`src/rtl/mem_router.sv`:
```
// Single-outstanding request router: decodes a 32-bit address onto ROM, RAM, frame-buffer
// and IO ports, splits wide RAM accesses into beats and returns one response per request.
module mem_router #(
    parameter int          RAM_BYTES    = 1,
    parameter int          RAM_LAT      = 2,
    parameter int          ROM_LAT      = 2,
    parameter int          FB_LAT       = 2,
    parameter logic [27:0] FB_SWAP_ADDR = 28'hFFFFFFF
) (
    input  logic                   clk_in,
    input  logic                   rst_n_in,
    input  logic                   req_valid_in,
    output logic                   req_ready_out,
    input  logic                   req_write_in,
    input  logic [31:0]            req_addr_in,
    input  logic [31:0]            req_wdata_in,
    input  logic [1:0]             req_width_in,
    output logic                   rsp_valid_out,
    output logic [31:0]            rsp_rdata_out,
    output logic                   rsp_err_out,
    output logic [27:0]            ram_addr_out,
    output logic                   ram_we_out,
    output logic [RAM_BYTES-1:0]   ram_be_out,
    output logic [8*RAM_BYTES-1:0] ram_wdata_out,
    input  logic [8*RAM_BYTES-1:0] ram_rdata_in,
    output logic [27:0]            rom_addr_out,
    input  logic [31:0]            rom_rdata_in,
    output logic [27:0]            fb_addr_out,
    output logic                   fb_we_out,
    output logic                   fb_swap_out,
    output logic [15:0]            fb_wdata_out,
    input  logic [15:0]            fb_rdata_in,
    output logic [27:0]            io_addr_out,
    output logic                   io_we_out,
    output logic [31:0]            io_wdata_out,
    input  logic [31:0]            io_rdata_in
);

    localparam int          RB_LOG = (RAM_BYTES == 4) ? 2 : (RAM_BYTES == 2) ? 1 : 0;
    localparam int          RW     = 8 * RAM_BYTES;
    localparam logic [2:0]  RBB    = 3'(RAM_BYTES);
    localparam logic [1:0]  T_ROM  = 2'd0;
    localparam logic [1:0]  T_RAM  = 2'd1;
    localparam logic [1:0]  T_FB   = 2'd2;
    localparam logic [1:0]  T_IO   = 2'd3;

    typedef enum logic [1:0] {IDLE, ISSUE, WAIT, RESP} state_t;

    state_t      state_q, state_d;
    logic        write_q, write_d;
    logic [1:0]  tgt_q, tgt_d;
    logic [27:0] off_q, off_d;
    logic [31:0] wdata_q, wdata_d;
    logic [1:0]  width_q, width_d;
    logic        err_q, err_d;
    logic [1:0]  beat_q, beat_d;
    logic [3:0]  wcnt_q, wcnt_d;
    logic [31:0] rd_q, rd_d;

    logic [27:0] in_off;
    logic [1:0]  in_tgt;
    logic        in_err;
    logic [2:0]  size;
    logic        narrow;
    logic [1:0]  last_beat;
    logic [3:0]  lat;
    logic [1:0]  lane;
    logic [4:0]  lane_sh;
    logic [4:0]  beat_sh;
    logic [3:0]  smask4;
    logic [31:0] mask32;
    logic [31:0] cap;
    logic        beat_end;
    logic        act, issue_wr;

    assign in_off = req_addr_in[27:0];
    assign in_tgt = req_addr_in[29:28];
    assign in_err = (req_width_in == 2'd3)
                 || (req_width_in == 2'd1 && in_off[0])
                 || (req_width_in == 2'd2 && in_off[1:0] != 2'b00)
                 || (req_write_in && in_tgt == T_ROM)
                 || (req_addr_in[31:30] != 2'b00)
                 || (in_tgt == T_FB && req_width_in != 2'd1);

    assign size      = 3'd1 << width_q;
    assign narrow    = (tgt_q == T_RAM) && (size < RBB);
    assign last_beat = (tgt_q == T_RAM && size > RBB) ? 2'((size >> RB_LOG) - 3'd1) : 2'd0;
    assign lane      = off_q[1:0] & 2'(RAM_BYTES - 1);
    assign lane_sh   = {lane, 3'b000};
    assign beat_sh   = 5'(beat_q) << (3 + RB_LOG);

    always_comb begin
        lat    = 4'd0;
        smask4 = 4'b1111;
        mask32 = 32'hFFFF_FFFF;
        case (tgt_q)
            T_ROM:   lat = 4'(ROM_LAT);
            T_RAM:   lat = 4'(RAM_LAT);
            T_FB:    lat = 4'(FB_LAT);
            default: lat = 4'd0;
        endcase
        case (width_q)
            2'd0:    begin smask4 = 4'b0001; mask32 = 32'h0000_00FF; end
            2'd1:    begin smask4 = 4'b0011; mask32 = 32'h0000_FFFF; end
            default: begin smask4 = 4'b1111; mask32 = 32'hFFFF_FFFF; end
        endcase
    end

    // Wide RAM reads assemble beat by beat little-endian; narrow ones pull their lanes down to bit 0.
    always_comb begin
        cap = 32'h0;
        case (tgt_q)
            T_ROM:   cap = rom_rdata_in >> {off_q[1:0], 3'b000};
            T_RAM:   cap = narrow ? (32'(ram_rdata_in) >> lane_sh)
                                  : (rd_q | (32'(ram_rdata_in) << beat_sh));
            T_FB:    cap = {16'h0000, fb_rdata_in};
            default: cap = io_rdata_in;
        endcase
    end

    always_comb begin
        state_d  = state_q;
        write_d  = write_q;
        tgt_d    = tgt_q;
        off_d    = off_q;
        wdata_d  = wdata_q;
        width_d  = width_q;
        err_d    = err_q;
        beat_d   = beat_q;
        wcnt_d   = wcnt_q;
        rd_d     = rd_q;
        beat_end = 1'b0;
        case (state_q)
            IDLE: begin
                if (req_valid_in) begin
                    write_d = req_write_in;
                    tgt_d   = in_tgt;
                    off_d   = in_off;
                    wdata_d = req_wdata_in;
                    width_d = req_width_in;
                    err_d   = in_err;
                    beat_d  = 2'd0;
                    wcnt_d  = 4'd0;
                    rd_d    = 32'h0;
                    state_d = in_err ? RESP : ISSUE;
                end
            end
            ISSUE: begin
                if (write_q || lat == 4'd0) begin
                    beat_end = 1'b1;
                end else begin
                    state_d = WAIT;
                    wcnt_d  = 4'd0;
                end
            end
            WAIT: begin
                if (wcnt_q == 4'(lat - 4'd1)) beat_end = 1'b1;
                else                         wcnt_d   = wcnt_q + 4'd1;
            end
            default: state_d = IDLE;
        endcase
        if (beat_end) begin
            if (!write_q) rd_d = cap;
            if (beat_q == last_beat) begin
                state_d = RESP;
            end else begin
                state_d = ISSUE;
                beat_d  = beat_q + 2'd1;
            end
        end
    end

    always_ff @(posedge clk_in or negedge rst_n_in) begin
        if (!rst_n_in) begin
            state_q <= IDLE;
            write_q <= 1'b0;
            tgt_q   <= 2'd0;
            off_q   <= 28'h0;
            wdata_q <= 32'h0;
            width_q <= 2'd0;
            err_q   <= 1'b0;
            beat_q  <= 2'd0;
            wcnt_q  <= 4'd0;
            rd_q    <= 32'h0;
        end else begin
            state_q <= state_d;
            write_q <= write_d;
            tgt_q   <= tgt_d;
            off_q   <= off_d;
            wdata_q <= wdata_d;
            width_q <= width_d;
            err_q   <= err_d;
            beat_q  <= beat_d;
            wcnt_q  <= wcnt_d;
            rd_q    <= rd_d;
        end
    end

    // Port outputs are gated by state so reset (IDLE) forces them all to zero at once.
    assign act      = (state_q == ISSUE) || (state_q == WAIT);
    assign issue_wr = (state_q == ISSUE) && write_q;

    assign req_ready_out = (state_q == IDLE);
    assign rsp_valid_out = (state_q == RESP);
    assign rsp_err_out   = (state_q == RESP) && err_q;
    assign rsp_rdata_out = (state_q == RESP && !err_q) ? (rd_q & mask32) : 32'h0;

    assign ram_addr_out  = (act && tgt_q == T_RAM) ? ((off_q >> RB_LOG) + 28'(beat_q)) : 28'h0;
    assign ram_we_out    = issue_wr && tgt_q == T_RAM;
    assign ram_be_out    = (act && tgt_q == T_RAM)
                         ? RAM_BYTES'(narrow ? (smask4 << lane) : 4'hF) : '0;
    assign ram_wdata_out = (act && tgt_q == T_RAM)
                         ? RW'(narrow ? (wdata_q << lane_sh) : (wdata_q >> beat_sh)) : '0;

    assign rom_addr_out  = (act && tgt_q == T_ROM) ? off_q : 28'h0;

    assign fb_addr_out   = (act && tgt_q == T_FB) ? off_q : 28'h0;
    assign fb_we_out     = issue_wr && tgt_q == T_FB && off_q != FB_SWAP_ADDR;
    assign fb_swap_out   = issue_wr && tgt_q == T_FB && off_q == FB_SWAP_ADDR;
    assign fb_wdata_out  = (act && tgt_q == T_FB) ? wdata_q[15:0] : 16'h0;

    assign io_addr_out   = (act && tgt_q == T_IO) ? off_q : 28'h0;
    assign io_we_out     = issue_wr && tgt_q == T_IO;
    assign io_wdata_out  = (act && tgt_q == T_IO) ? wdata_q : 32'h0;

endmodule

```
`config.mk`:
```
export PLATFORM = ihp-sg13g2
export DESIGN_NAME = mem_router
export DESIGN_NICKNAME = d
export VERILOG_FILES = /design/src/rtl/mem_router.sv
export SDC_FILE = /design/constraint.sdc
export NUM_CORES = 1
export LEC_CHECK = 0
export ABC_AREA = 1
export BUFFER_PORTS_ARGS = -buffer_cell sg13g2_buf_2
export CELL_PAD_IN_SITES_DETAIL_PLACEMENT = 0
export CELL_PAD_IN_SITES_GLOBAL_PLACEMENT = 1
export CORE_MARGIN = 20
export CORE_UTILIZATION = 36
export CTS_CLUSTER_SIZE = 7
export DETAILED_ROUTE_END_ITERATION = 8
export GPL_TIMING_DRIVEN = 0
export PLACE_DENSITY_LB_ADDON = 0.25
export REMOVE_ABC_BUFFERS = 1
export SYNTH_ARGS = -nofsm -noshare
export SYNTH_HDL_FRONTEND = slang
export SYNTH_SLANG_ARGS = --single-unit
export TNS_END_PERCENT = 5
```
`constraint.sdc`:
```
create_clock -name clk_in -period 2 [get_ports clk_in]
set_clock_uncertainty 0.1 [all_clocks]
set_input_delay 0 -clock clk_in [delete_from_list [all_inputs] [get_ports clk_in]]
set_output_delay 0 -clock clk_in [all_outputs]
set_load 0.1 [all_outputs]
```
==> impl_results.md, run 1 <==
- Status: finished with violations
- Violations in the final reports: max-fanout violations, negative setup slack
- Simple-Gate Fraction of Synth Area: 0.3113
- Cell family with most CP delay: buffers and inverters
- Largest net degree at the start of global routing: 17
- PortBufs: 365
- Antenna-violating nets left: 0
- Vias/cell: 5.793
- Internal: 8.087 mW
- Core Footprint: 36650 sq um
- Synthesized area per cell: 12.19 sq um
- RSZ-0062 raised after global routing: yes
- Die Y: 234.2 um
- HPWL after detailed placement: 42880 um
- Die X: 234.2 um
- #FFs+latches synth: 106
- 1st-pass router iterations: 7
- Crit path DAT: 1.91 ns
- First-pass GRT wire length: 79160 um
- Row count: 50
- Final Max Slew Viols: 0
- Largest stage delay, worst path: 0.20 ns
- DR iter-0 viols: 757
- Max Freq: 496.9 MHz
- Area growth from synthesis to layout: 61.79%
- Switch Pwr: 7.263 mW
- Max Cap Viol: 0
- Cell count after synthesis: 1114
- Die area: 54860 sq um
- Grt Metal4 use: 0.003363
- Final setup vio count: 2
- Seq/Total Area, Yosys: 0.3824
- Flop pwr share: 0.299
- Maximum vdd drop: 10.09 mV
- Synth warn: 1
- Most frequent cells in the layout: buf_2, nor2_1, nand2_1, dlygate4sd3_1, o21ai_1
- Fin nets: 1896
- Slew headroom: 0.8463
- Metal2 GRT Util: 0.3078
- CTS sink cnt: 106
- WL per Instance: 31.90 um
- GRT overflow: 0
- Effective utilization at floorplan: 0.3705
- N_diodes: 0
- CP Capture Type: primary output
- TritonCTS Buffers: 17
- Power Dens Cells: 698.8 nW/um^2
- N_taps: 0
- Placement Setup Slack: -0.5539 ns
- Largest family of logic cells by synthesized area: simple AND/OR/NAND/NOR gates
- Flop-to-flop setup slack: 0.03 ns
- Distinct cells, synth: 28
- Post-route cell area: 21970 sq um
- H-tree depth: 4
- TNS Setup: -0.01953 ns
- GR peak layer: Metal2
- Clk root buf: buf_8
- CTS tree: done
- Worst path cell trace: buf_8 -> nor2_2 -> o21ai_1 -> nand4_1 -> buf_2 -> nor3_2 -> buf_1 -> nand4_1 -> buf_4 -> buf_1 -> nor2_1 -> nor2_1 -> nor3_2 -> buf_8
- Max-fanout violation count: 1
- Synth top area share: 0.3824
- Final worst slack: -0.01251 ns
- Bufs and invs on worst path: 6
- DR DRC count: 0
- Ranking of synthesized cells by area: dfrbpq_1, nor2_1, o21ai_1
- Most common cell after layout, fill and taps aside: buf_2
- Worst skew pair latency: 0.30 ns
- Worst EP required: 1.90 ns
- Clk pwr share: 0.122
- HP Class: in2async
- Mux share of post-synthesis cell area: 0.03608
- Comb power frac: 0.579
- Longest Clk Path Bufs: 2
- GRT Total Usage: 0.1298
- Final hold vios: 0
- Crit-path slowest cell: dfrbpq_2
- Fin crit share: 1.006
- GR Layer Usage Metal3: 0.2178
- Vias: 10090
- # IOs: 366
- Compound-Gate Fraction of Synth Area: 0.1702
- Final critical-path required period: 2.013 ns
- Post-synthesis xor/xnor area fraction: 0.002138
- Placed Area: 17210 sq um
- Clock transition at path regs: 0.03 ns
- Total power: 15.35 mW
- Net Sw Frac: 0.4731
- CP Launch Type: register
- Leak: 1092 nW
- Vias in the first global route: 10140
- Initial antenna violation count: 0
- Setup CP Type: reg2out
- Crit-path max FO: 4
- Slew @ Worst Pin: 0.3854 ns
- Synth area leader: dfrbpq_1
- Share of post-route cells with drive strength above 1: 0.2830
- Detailed-route wire length: 55560 um
- Routability Congestion: 0.6480
- Post-Syn Area: 13580 sq um
-- worst reg2reg max path, delay by kind of cell (launching register included) --
kind	cells	stage delay, ns
flops	1	0.21
compound gates	2	0.17
buf+inv	4	0.89
simple gates	4	0.48
-- layout make-up --
type | count | area, sq um
fillers | 2062 | 14680
clock inverters | 6 | 32.66
repair buffers | 682 | 7992
clock buffers | 17 | 749.3
inverters | 125 | 691.3
flip-flops and latches | 106 | 5202
multi-input cells | 806 | 7301
-- logic make-up (layout without fill, tap and decap cells) --
group,after synthesis,count (layout)
AOI/OAI and AO/OA,240,240
xor gates and xnor gates,2,2
buffers and inverters,202,830
DFF,106,106
muxes,27,27
and+or+nand+nor,537,537
-- per-stage QoR --
stage,utilization,hold WS [ns],instances
final,0.5994,0.01097,1742
after global routing,0.5994,0.03209,1742
after CTS,0.5896,0.009852,1732
after detailed placement,0.4696,0.06724,1535
after global placement,0.4432,0.06531,1402
after floorplan,-,-0.002992,1037
-- metal layers --
layer | up-vias | share of wire | routed length, um
Metal5 | - | 0.00016 | 9
Metal4 | 2 | 0.046 | 2552
Metal3 | 373 | 0.47 | 26080
Metal2 | 4767 | 0.48 | 26920
Metal1 | 4949 | - | -
-- synth_stat cells, drive strengths merged --
library cell,count
a21o,2
a21oi,67
a221oi,16
a22oi,22
buf,77
dfrbpq,106
inv,125
mux2,27
nand2,168
nand2b,17
nand3,31
nand3b,1
nand4,12
nor2,242
nor2b,22
nor3,42
nor4,1
o21ai,133
or3,1
xnor2,2
-- timing repair --
item / 4_1_cts / 5_1_grt
resized for setup: 166 / 62
endpoints found under the setup margin: 137 / 120
setup buffers: 20 / 11
pin swaps: 10 / 14
hold buffers: 157 / 0
gates cloned: 0 / 0
hold endpoints to repair: 100 / 0
-- flip-flops by register name, indices dropped and copies added, names as in the netlist --
signal / count
off_q: 28
state_q: 2
rd_q: 32
wdata_q: 32
write_q: 1
width_q: 2
tgt_q: 2
beat_q: 2
err_q: 1
wcnt_q: 4
-- path summary, 6_finish.rpt --
kind	to	from	cells after the start
worst max register to register	rd_q[6]	tgt_q[1]	10
min in group clk_in	rd_q[4]	rom_rdata_in[20]	6
worst min register to register	rd_q[6]	rd_q[6]	2
max in group asynchronous	width_q[0]	rst_n_in	5
worst min-delay path	rd_q[30]	rst_n_in	2
worst max-delay path	ram_addr_out[22]	beat_q[1]	14
-- power by group through the flow --
| stage | Combinational [mW] | Sequential, mW | Clock, mW |
|---|---|---|---|
| floorplan | 5.51 | 4.54 | 0 |
| global placement | 7.44 | 4.70 | 0 |
| detailed placement | 7.74 | 4.57 | 0 |
| CTS | 8.61 | 4.56 | 1.89 |
| global route | 9.45 | 4.65 | 1.97 |
| finish | 8.89 | 4.58 | 1.87 |
Note: power is estimated with default switching activity, not from simulation.
==> run 2, diff against run 1 <==
--- a/config.mk
+++ b/config.mk
@@ -15,6 +15,7 @@
 export DETAILED_ROUTE_END_ITERATION = 8
 export GPL_TIMING_DRIVEN = 0
 export PLACE_DENSITY_LB_ADDON = 0.25
+export RECOVER_POWER = 100
 export REMOVE_ABC_BUFFERS = 1
 export SYNTH_ARGS = -nofsm -noshare
 export SYNTH_HDL_FRONTEND = slang
==> run 2 against run 1 <==
The run still ends with max-fanout violations, negative setup slack unresolved. Register-to-register slack gained 0.03 ns. Core utilization is 0.47 points lower. Non-clock buffer count is the same. Sequential share of layout area increased by 0.18 points. Worst setup slack worse by 0.020 ns. Critical path depth shrank 5. Critical endpoint is now io_addr_out[17]. Largest cell class unchanged.
==> impl_results.md, run 2 (synthesis results as in run 1) <==
- Status: finished with violations
- Violations in the final reports: max-fanout violations, negative setup slack
- CP Capture Type: primary output
- Fin crit share: 1.016
- Max-fanout violation count: 1
- N_diodes: 0
- First-pass GRT wire length: 79160 um
- Crit-path max FO: 8
- Die area: 54860 sq um
- Slew headroom: 0.8071
- Grt Metal4 use: 0.003363
- GRT Total Usage: 0.1298
- HPWL after detailed placement: 42880 um
- Worst EP required: 1.90 ns
- DR DRC count: 0
- Vias/cell: 5.823
- Final worst slack: -0.03233 ns
- 1st-pass router iterations: 6
- CP Launch Type: register
- Antenna-violating nets left: 0
- Most frequent cells in the layout: buf_2, nor2_1, buf_1, nand2_1, dlygate4sd3_1
- Total power: 15.25 mW
- Final Max Slew Viols: 0
- WL per Instance: 31.91 um
- Maximum vdd drop: 11.21 mV
- Initial antenna violation count: 0
- Worst skew pair latency: 0.30 ns
- Crit path DAT: 1.93 ns
- Area growth from synthesis to layout: 60.52%
- GR peak layer: Metal2
- Final hold vios: 0
- Leak: 1089 nW
- CTS sink cnt: 106
- Biggest regs: rd_q x32, wdata_q x32, off_q x28
- Vias in the first global route: 10140
- Longest Clk Path Bufs: 2
- Effective utilization at floorplan: 0.3705
- TritonCTS Buffers: 17
- Vias: 10140
- DR iter-0 viols: 731
- Core Footprint: 36650 sq um
- Detailed-route wire length: 55590 um
- Slew @ Worst Pin: 0.4838 ns
- Clk root buf: buf_8
- Die Y: 234.2 um
- TNS Setup: -0.06560 ns
- Cell family with most CP delay: buffers and inverters
- Share of post-route cells with drive strength above 1: 0.2365
- HP Class: in2async
- H-tree depth: 4
- Max Cap Viol: 0
- GR Layer Usage Metal3: 0.2178
- PortBufs: 365
- Routability Congestion: 0.6480
- Bufs and invs on worst path: 6
- Crit-path slowest cell: dfrbpq_1
- GRT overflow: 0
- CTS tree: done
- Most common cell after layout, fill and taps aside: buf_2
- Final hold slack: 0.04910 ns
- N_taps: 0
- Largest stage delay, worst path: 0.21 ns
- RSZ-0062 raised after global routing: yes
- Fin cells: 1742
- Max Freq: 492.0 MHz
- Metal2 GRT Util: 0.3078
- Die X: 234.2 um
- # IOs: 366
- Worst path cell trace: nand2_1 -> inv_4 -> o21ai_1 -> buf_1 -> buf_2 -> buf_1 -> buf_2 -> nor2_1 -> buf_8
- Largest net degree at the start of global routing: 17
- Fin nets: 1896
- Row count: 50
- Power Dens Cells: 699.8 nW/um^2
- Clock transition at path regs: 0.03 ns
- Final setup vio count: 5
- Dpl cells: 1535
- Setup CP Type: reg2out
- Final critical-path required period: 2.032 ns
run 2: worst paths after layout:
check                                 start              end  slack [ns]  cells after the start
setup / recovery                   tgt_q[0]  io_addr_out[17]       -0.03                      9
hold / removal                     rst_n_in         rd_q[30]        0.05                      2
setup reg to reg                   tgt_q[1]          rd_q[1]        0.06                     10
hold reg to reg                     rd_q[6]          rd_q[6]        0.20                      2
max in group asynchronous          rst_n_in       width_q[0]        0.88                      5
min in group clk_in        rom_rdata_in[20]          rd_q[4]        0.05                      6
run 2: metal layers:
| layer | routed length, um | vias up |
|---|---|---|
| Metal1 | - | 4947 |
| Metal2 | 26940 | 4851 |
| Metal3 | 26190 | 343 |
| Metal4 | 2434 | 3 |
| Metal5 | 23 | - |
run 2: final cells by class:
cell class	instances	area [sq um]
multi-input combinational	806	7290
clock buffer	17	749.3
inverter	125	691.3
sequential	106	5200
clock inverter	6	32.66
timing repair buffer	682	7833
fill	2109	14850
run 2: timing repair:
item | CTS | global route
resized for setup | 166 | 62
hold buffers | 157 | 0
setup buffers | 20 | 11
pin swaps | 10 | 14
setup endpoints to repair | 137 | 120
hold endpoints to repair | 100 | 0
run 2: where the power goes:
group / total [mW] / internal, mW / switching [mW]
clock: 1.88 / 1.21 / 0.669
combinational: 8.80 / 2.59 / 6.21
sequential: 4.58 / 4.20 / 0.380
total: 15.3 / 7.99 / 7.26
run 2: worst register-to-register path: stages (launching register included):
cell,delay [ns]
dfrbpq_2,0.20
nor2_1,0.09
inv_1,0.05
nor2_1,0.26
buf_1,0.22
buf_1,0.24
a22oi_1,0.12
nand3_1,0.06
dlygate4sd3_1,0.37
nand2_1,0.06
o21ai_1,0.05
run 2: stage by stage:
stage          worst slack [ns]  instance area, sq um  utilization
4_1_cts                -0.06579                 21610       0.5896
6_report               -0.03233                 21800       0.5947
2_1_floorplan            -3.259                 12930            -
5_1_grt                 -0.1843                 21800       0.5947
3_3_place_gp             -4.827                 16240       0.4432
3_5_place_dp            -0.5539                 17210       0.4696
==> run 3, diff against run 2 <==
--- a/config.mk
+++ b/config.mk
@@ -5,12 +5,11 @@
 export SDC_FILE = /design/constraint.sdc
 export NUM_CORES = 1
 export LEC_CHECK = 0
-export ABC_AREA = 1
 export BUFFER_PORTS_ARGS = -buffer_cell sg13g2_buf_2
 export CELL_PAD_IN_SITES_DETAIL_PLACEMENT = 0
 export CELL_PAD_IN_SITES_GLOBAL_PLACEMENT = 1
 export CORE_MARGIN = 20
-export CORE_UTILIZATION = 36
+export CORE_UTILIZATION = 38
 export CTS_CLUSTER_SIZE = 7
 export DETAILED_ROUTE_END_ITERATION = 8
 export GPL_TIMING_DRIVEN = 0
==> run 3 against run 2 <==
Die area is 1.1% higher. Largest power group unchanged. Design area is 2.0% lower. Worst hold slack worse by 0.019 ns. The run ends with max-fanout violations unresolved. Critical path type unchanged. Highest routed layer unchanged.
==> impl_results.md, run 3 <==
- Die area: 55480 sq um
- Placement Setup Slack: -0.3291 ns
- Vias/cell: 6.118
- 1st-pass router iterations: 5
- RSZ-0062 raised after global routing: yes
- Vias in the first global route: 9410
- Hold_sp: rom_rdata_in[30]
- PortBufs: 365
- Final critical-path required period: 1.952 ns
- Slew headroom: 0.8100
- Post-Syn Area: 14530 sq um
- DR DRC count: 0
- Routability Congestion: 0.5732
- Initial antenna violation count: 0
- Crit path DAT: 1.85 ns
- Share of post-route cells with drive strength above 1: 0.2882
- Flop-to-flop setup slack: 0.06 ns
- #FFs+latches synth: 106
- GRT Total Usage: 0.1215
- CP Capture Type: primary output
- Prevailing post-synth register cell: dfrbpq_1
- Hold endpoint: rd_q[14]
- Most common cell after layout, fill and taps aside: buf_2
- Worst skew pair latency: 0.30 ns
- Routed wl Metal4: 2382 um
- HP Class: in2reg
- R2r startpoint: state_q[1]
- Core Footprint: 37660 sq um
- Synth top area share: 0.3574
- # IOs: 366
- Cell count after synthesis: 975
- CTS sink cnt: 106
- WL per Instance: 34.68 um
- Metal3 WL: 22010 um
- Fin crit share: 0.9762
- R2R cell count: 10
- Clk root buf: buf_8
- Slew @ Worst Pin: 0.4764 ns
- Most frequent CP cell: buf_8
- Final Max Slew Viols: 0
- Metal2 Wirelength: 27800 um
- N_diodes: 0
- TNS Setup: 0 ns
- Largest net degree at the start of global routing: 17
- Crit-path slowest cell: or4_1
- Row count: 51
- Setup CP Type: reg2out
- Placed Area: 17520 sq um
- Antenna-violating nets left: 0
- Die Y: 235.6 um
- Fin nets: 1660
- Synth warn: 1
- CTS tree: done
- Detailed-route wire length: 52230 um
- Synthesized area per cell: 14.90 sq um
- Crit-path max FO: 8
- Max-fanout violation count: 1
- Leak: 1198 nW
- H-tree depth: 4
- Vias: 9214
- Worst path cell trace: buf_8 -> buf_8 -> a21oi_1 -> o21ai_1 -> buf_2 -> buf_8 -> nand4_1 -> buf_2 -> buf_4 -> or4_1 -> a21oi_2 -> buf_8
- Die X: 235.6 um
- Longest Clk Path Bufs: 2
- Post-route cell area: 21360 sq um
- Power Dens Cells: 780.4 nW/um^2
- Effective utilization at floorplan: 0.3858
- Footprint of the multi-input gates: 8083 sq um
- Area growth from synthesis to layout: 47.01%
- Seq/Total Area, Yosys: 0.3574
- TritonCTS Buffers: 17
- Final setup vio count: 0
- CP Launch Type: register
- Final-layout fill cell count: 2119
- Synth cell count leaders: and2_1, dfrbpq_1, mux2_1
- Synth area leader: dfrbpq_1
- Worst EP required: 1.90 ns
- Status: finished with violations
- Most common cell in the synthesized netlist: and2_1
- Worst flop-to-flop path endpoint: rd_q[7]
- HPWL after detailed placement: 41510 um
- Largest stage delay, worst path: 0.21 ns
- Hold Path Depth: 4
- First-pass GRT wire length: 74860 um
- GRT overflow: 0
- Sequential cell area: 5198 sq um
- Most frequent cells in the layout: buf_2, and2_1, buf_1, dlygate4sd3_1, mux2_1
- Distinct cells, synth: 35
- Ranking of synthesized cells by area: dfrbpq_1, mux2_1, and2_1
- Final worst slack: 0.04766 ns
- Max Freq: 512.2 MHz
- Clock transition at path regs: 0.03 ns
- DR iter-0 viols: 678
- Maximum vdd drop: 18.24 mV
- Final hold vios: 0
- Biggest regs: rd_q x32, wdata_q x32, off_q x28
- Violations in the final reports: max-fanout violations
- Max Cap Viol: 0
- N_taps: 0
==> run 3: what timing repair did <==
| item | in CTS | in global routing |
|---|---|---|
| hold buffers | 114 | 0 |
| setup buffers | 14 | 6 |
| gates resized for setup | 131 | 97 |
| endpoints found under the setup margin | 216 | 198 |
| endpoints found under the hold margin | 97 | 0 |
| pin swaps | 6 | 9 |
==> run 3: layout make-up <==
| class | count | share of cell area |
|---|---|---|
| Clock buffer | 17 | 0.03508 |
| Clock inverter | 6 | 0.001529 |
| Inverter | 12 | 0.003058 |
| Multi-Input combinational cell | 741 | 0.3784 |
| Sequential cell | 106 | 0.2433 |
| Timing Repair Buffer | 624 | 0.3386 |
==> run 3: metal layers <==
metal,global-route usage,share of wire
Metal2,0.3129,0.53
Metal4,0.005145,0.046
Metal3,0.1826,0.42
Metal5,0,0.00080
==> run 3: power by group <==
group | switching, mW | internal [mW]
clock | 0.654 | 1.21
combinational | 6.65 | 3.35
sequential | 0.665 | 4.14
total | 7.97 | 8.70
==> run 3: cell families (layout without fill, tap and decap cells) <==
family | count (synthesis) | count (layout) | synth area share
buffers and inverters | 128 | 659 | 0.09066
XOR/XNOR | 18 | 18 | 0.01798
AND/OR/NAND/NOR | 433 | 433 | 0.2675
AO/OA/AOI/OAI | 184 | 184 | 0.1341
multiplexers | 106 | 106 | 0.1324
flip-flops | 106 | 106 | 0.3574
==> run 3: critical path, delay by kind of cell, from the launching register on <==
kind	cells	cell delay (ns)
DFF	1	0.20
AOI/OAI and AO/OA	3	0.26
buffers and inverters	7	0.75
and+or+nand+nor	2	0.33
==> run 3: worst max path at each step <==
stage	slack (ns)	endpoint	from
6_report	0.05	ram_addr_out[26]	beat_q[0]
5_1_grt	-0.09	ram_addr_out[2]	tgt_q[0]
4_1_cts	-0.04	io_addr_out[4]	state_q[0]
3_5_place_dp	-0.33	ram_addr_out[26]	beat_q[0]
3_3_place_gp	-2.61	width_q[0]	state_q[0]
2_1_floorplan	-2.04	rd_q[0]	state_q[0]
==> run 3: through the flow <==
step	cells	hold slack, ns	power (mW)	utilization
after floorplan	859	-0.02071	11.32	-
after global placement	1224	0.09169	13.59	0.4405
after detailed placement	1352	0.09355	13.71	0.4652
after CTS	1502	0.01025	16.31	0.5547
after global routing	1506	0.02481	17.43	0.5672
final	1506	0.02978	16.67	0.5672
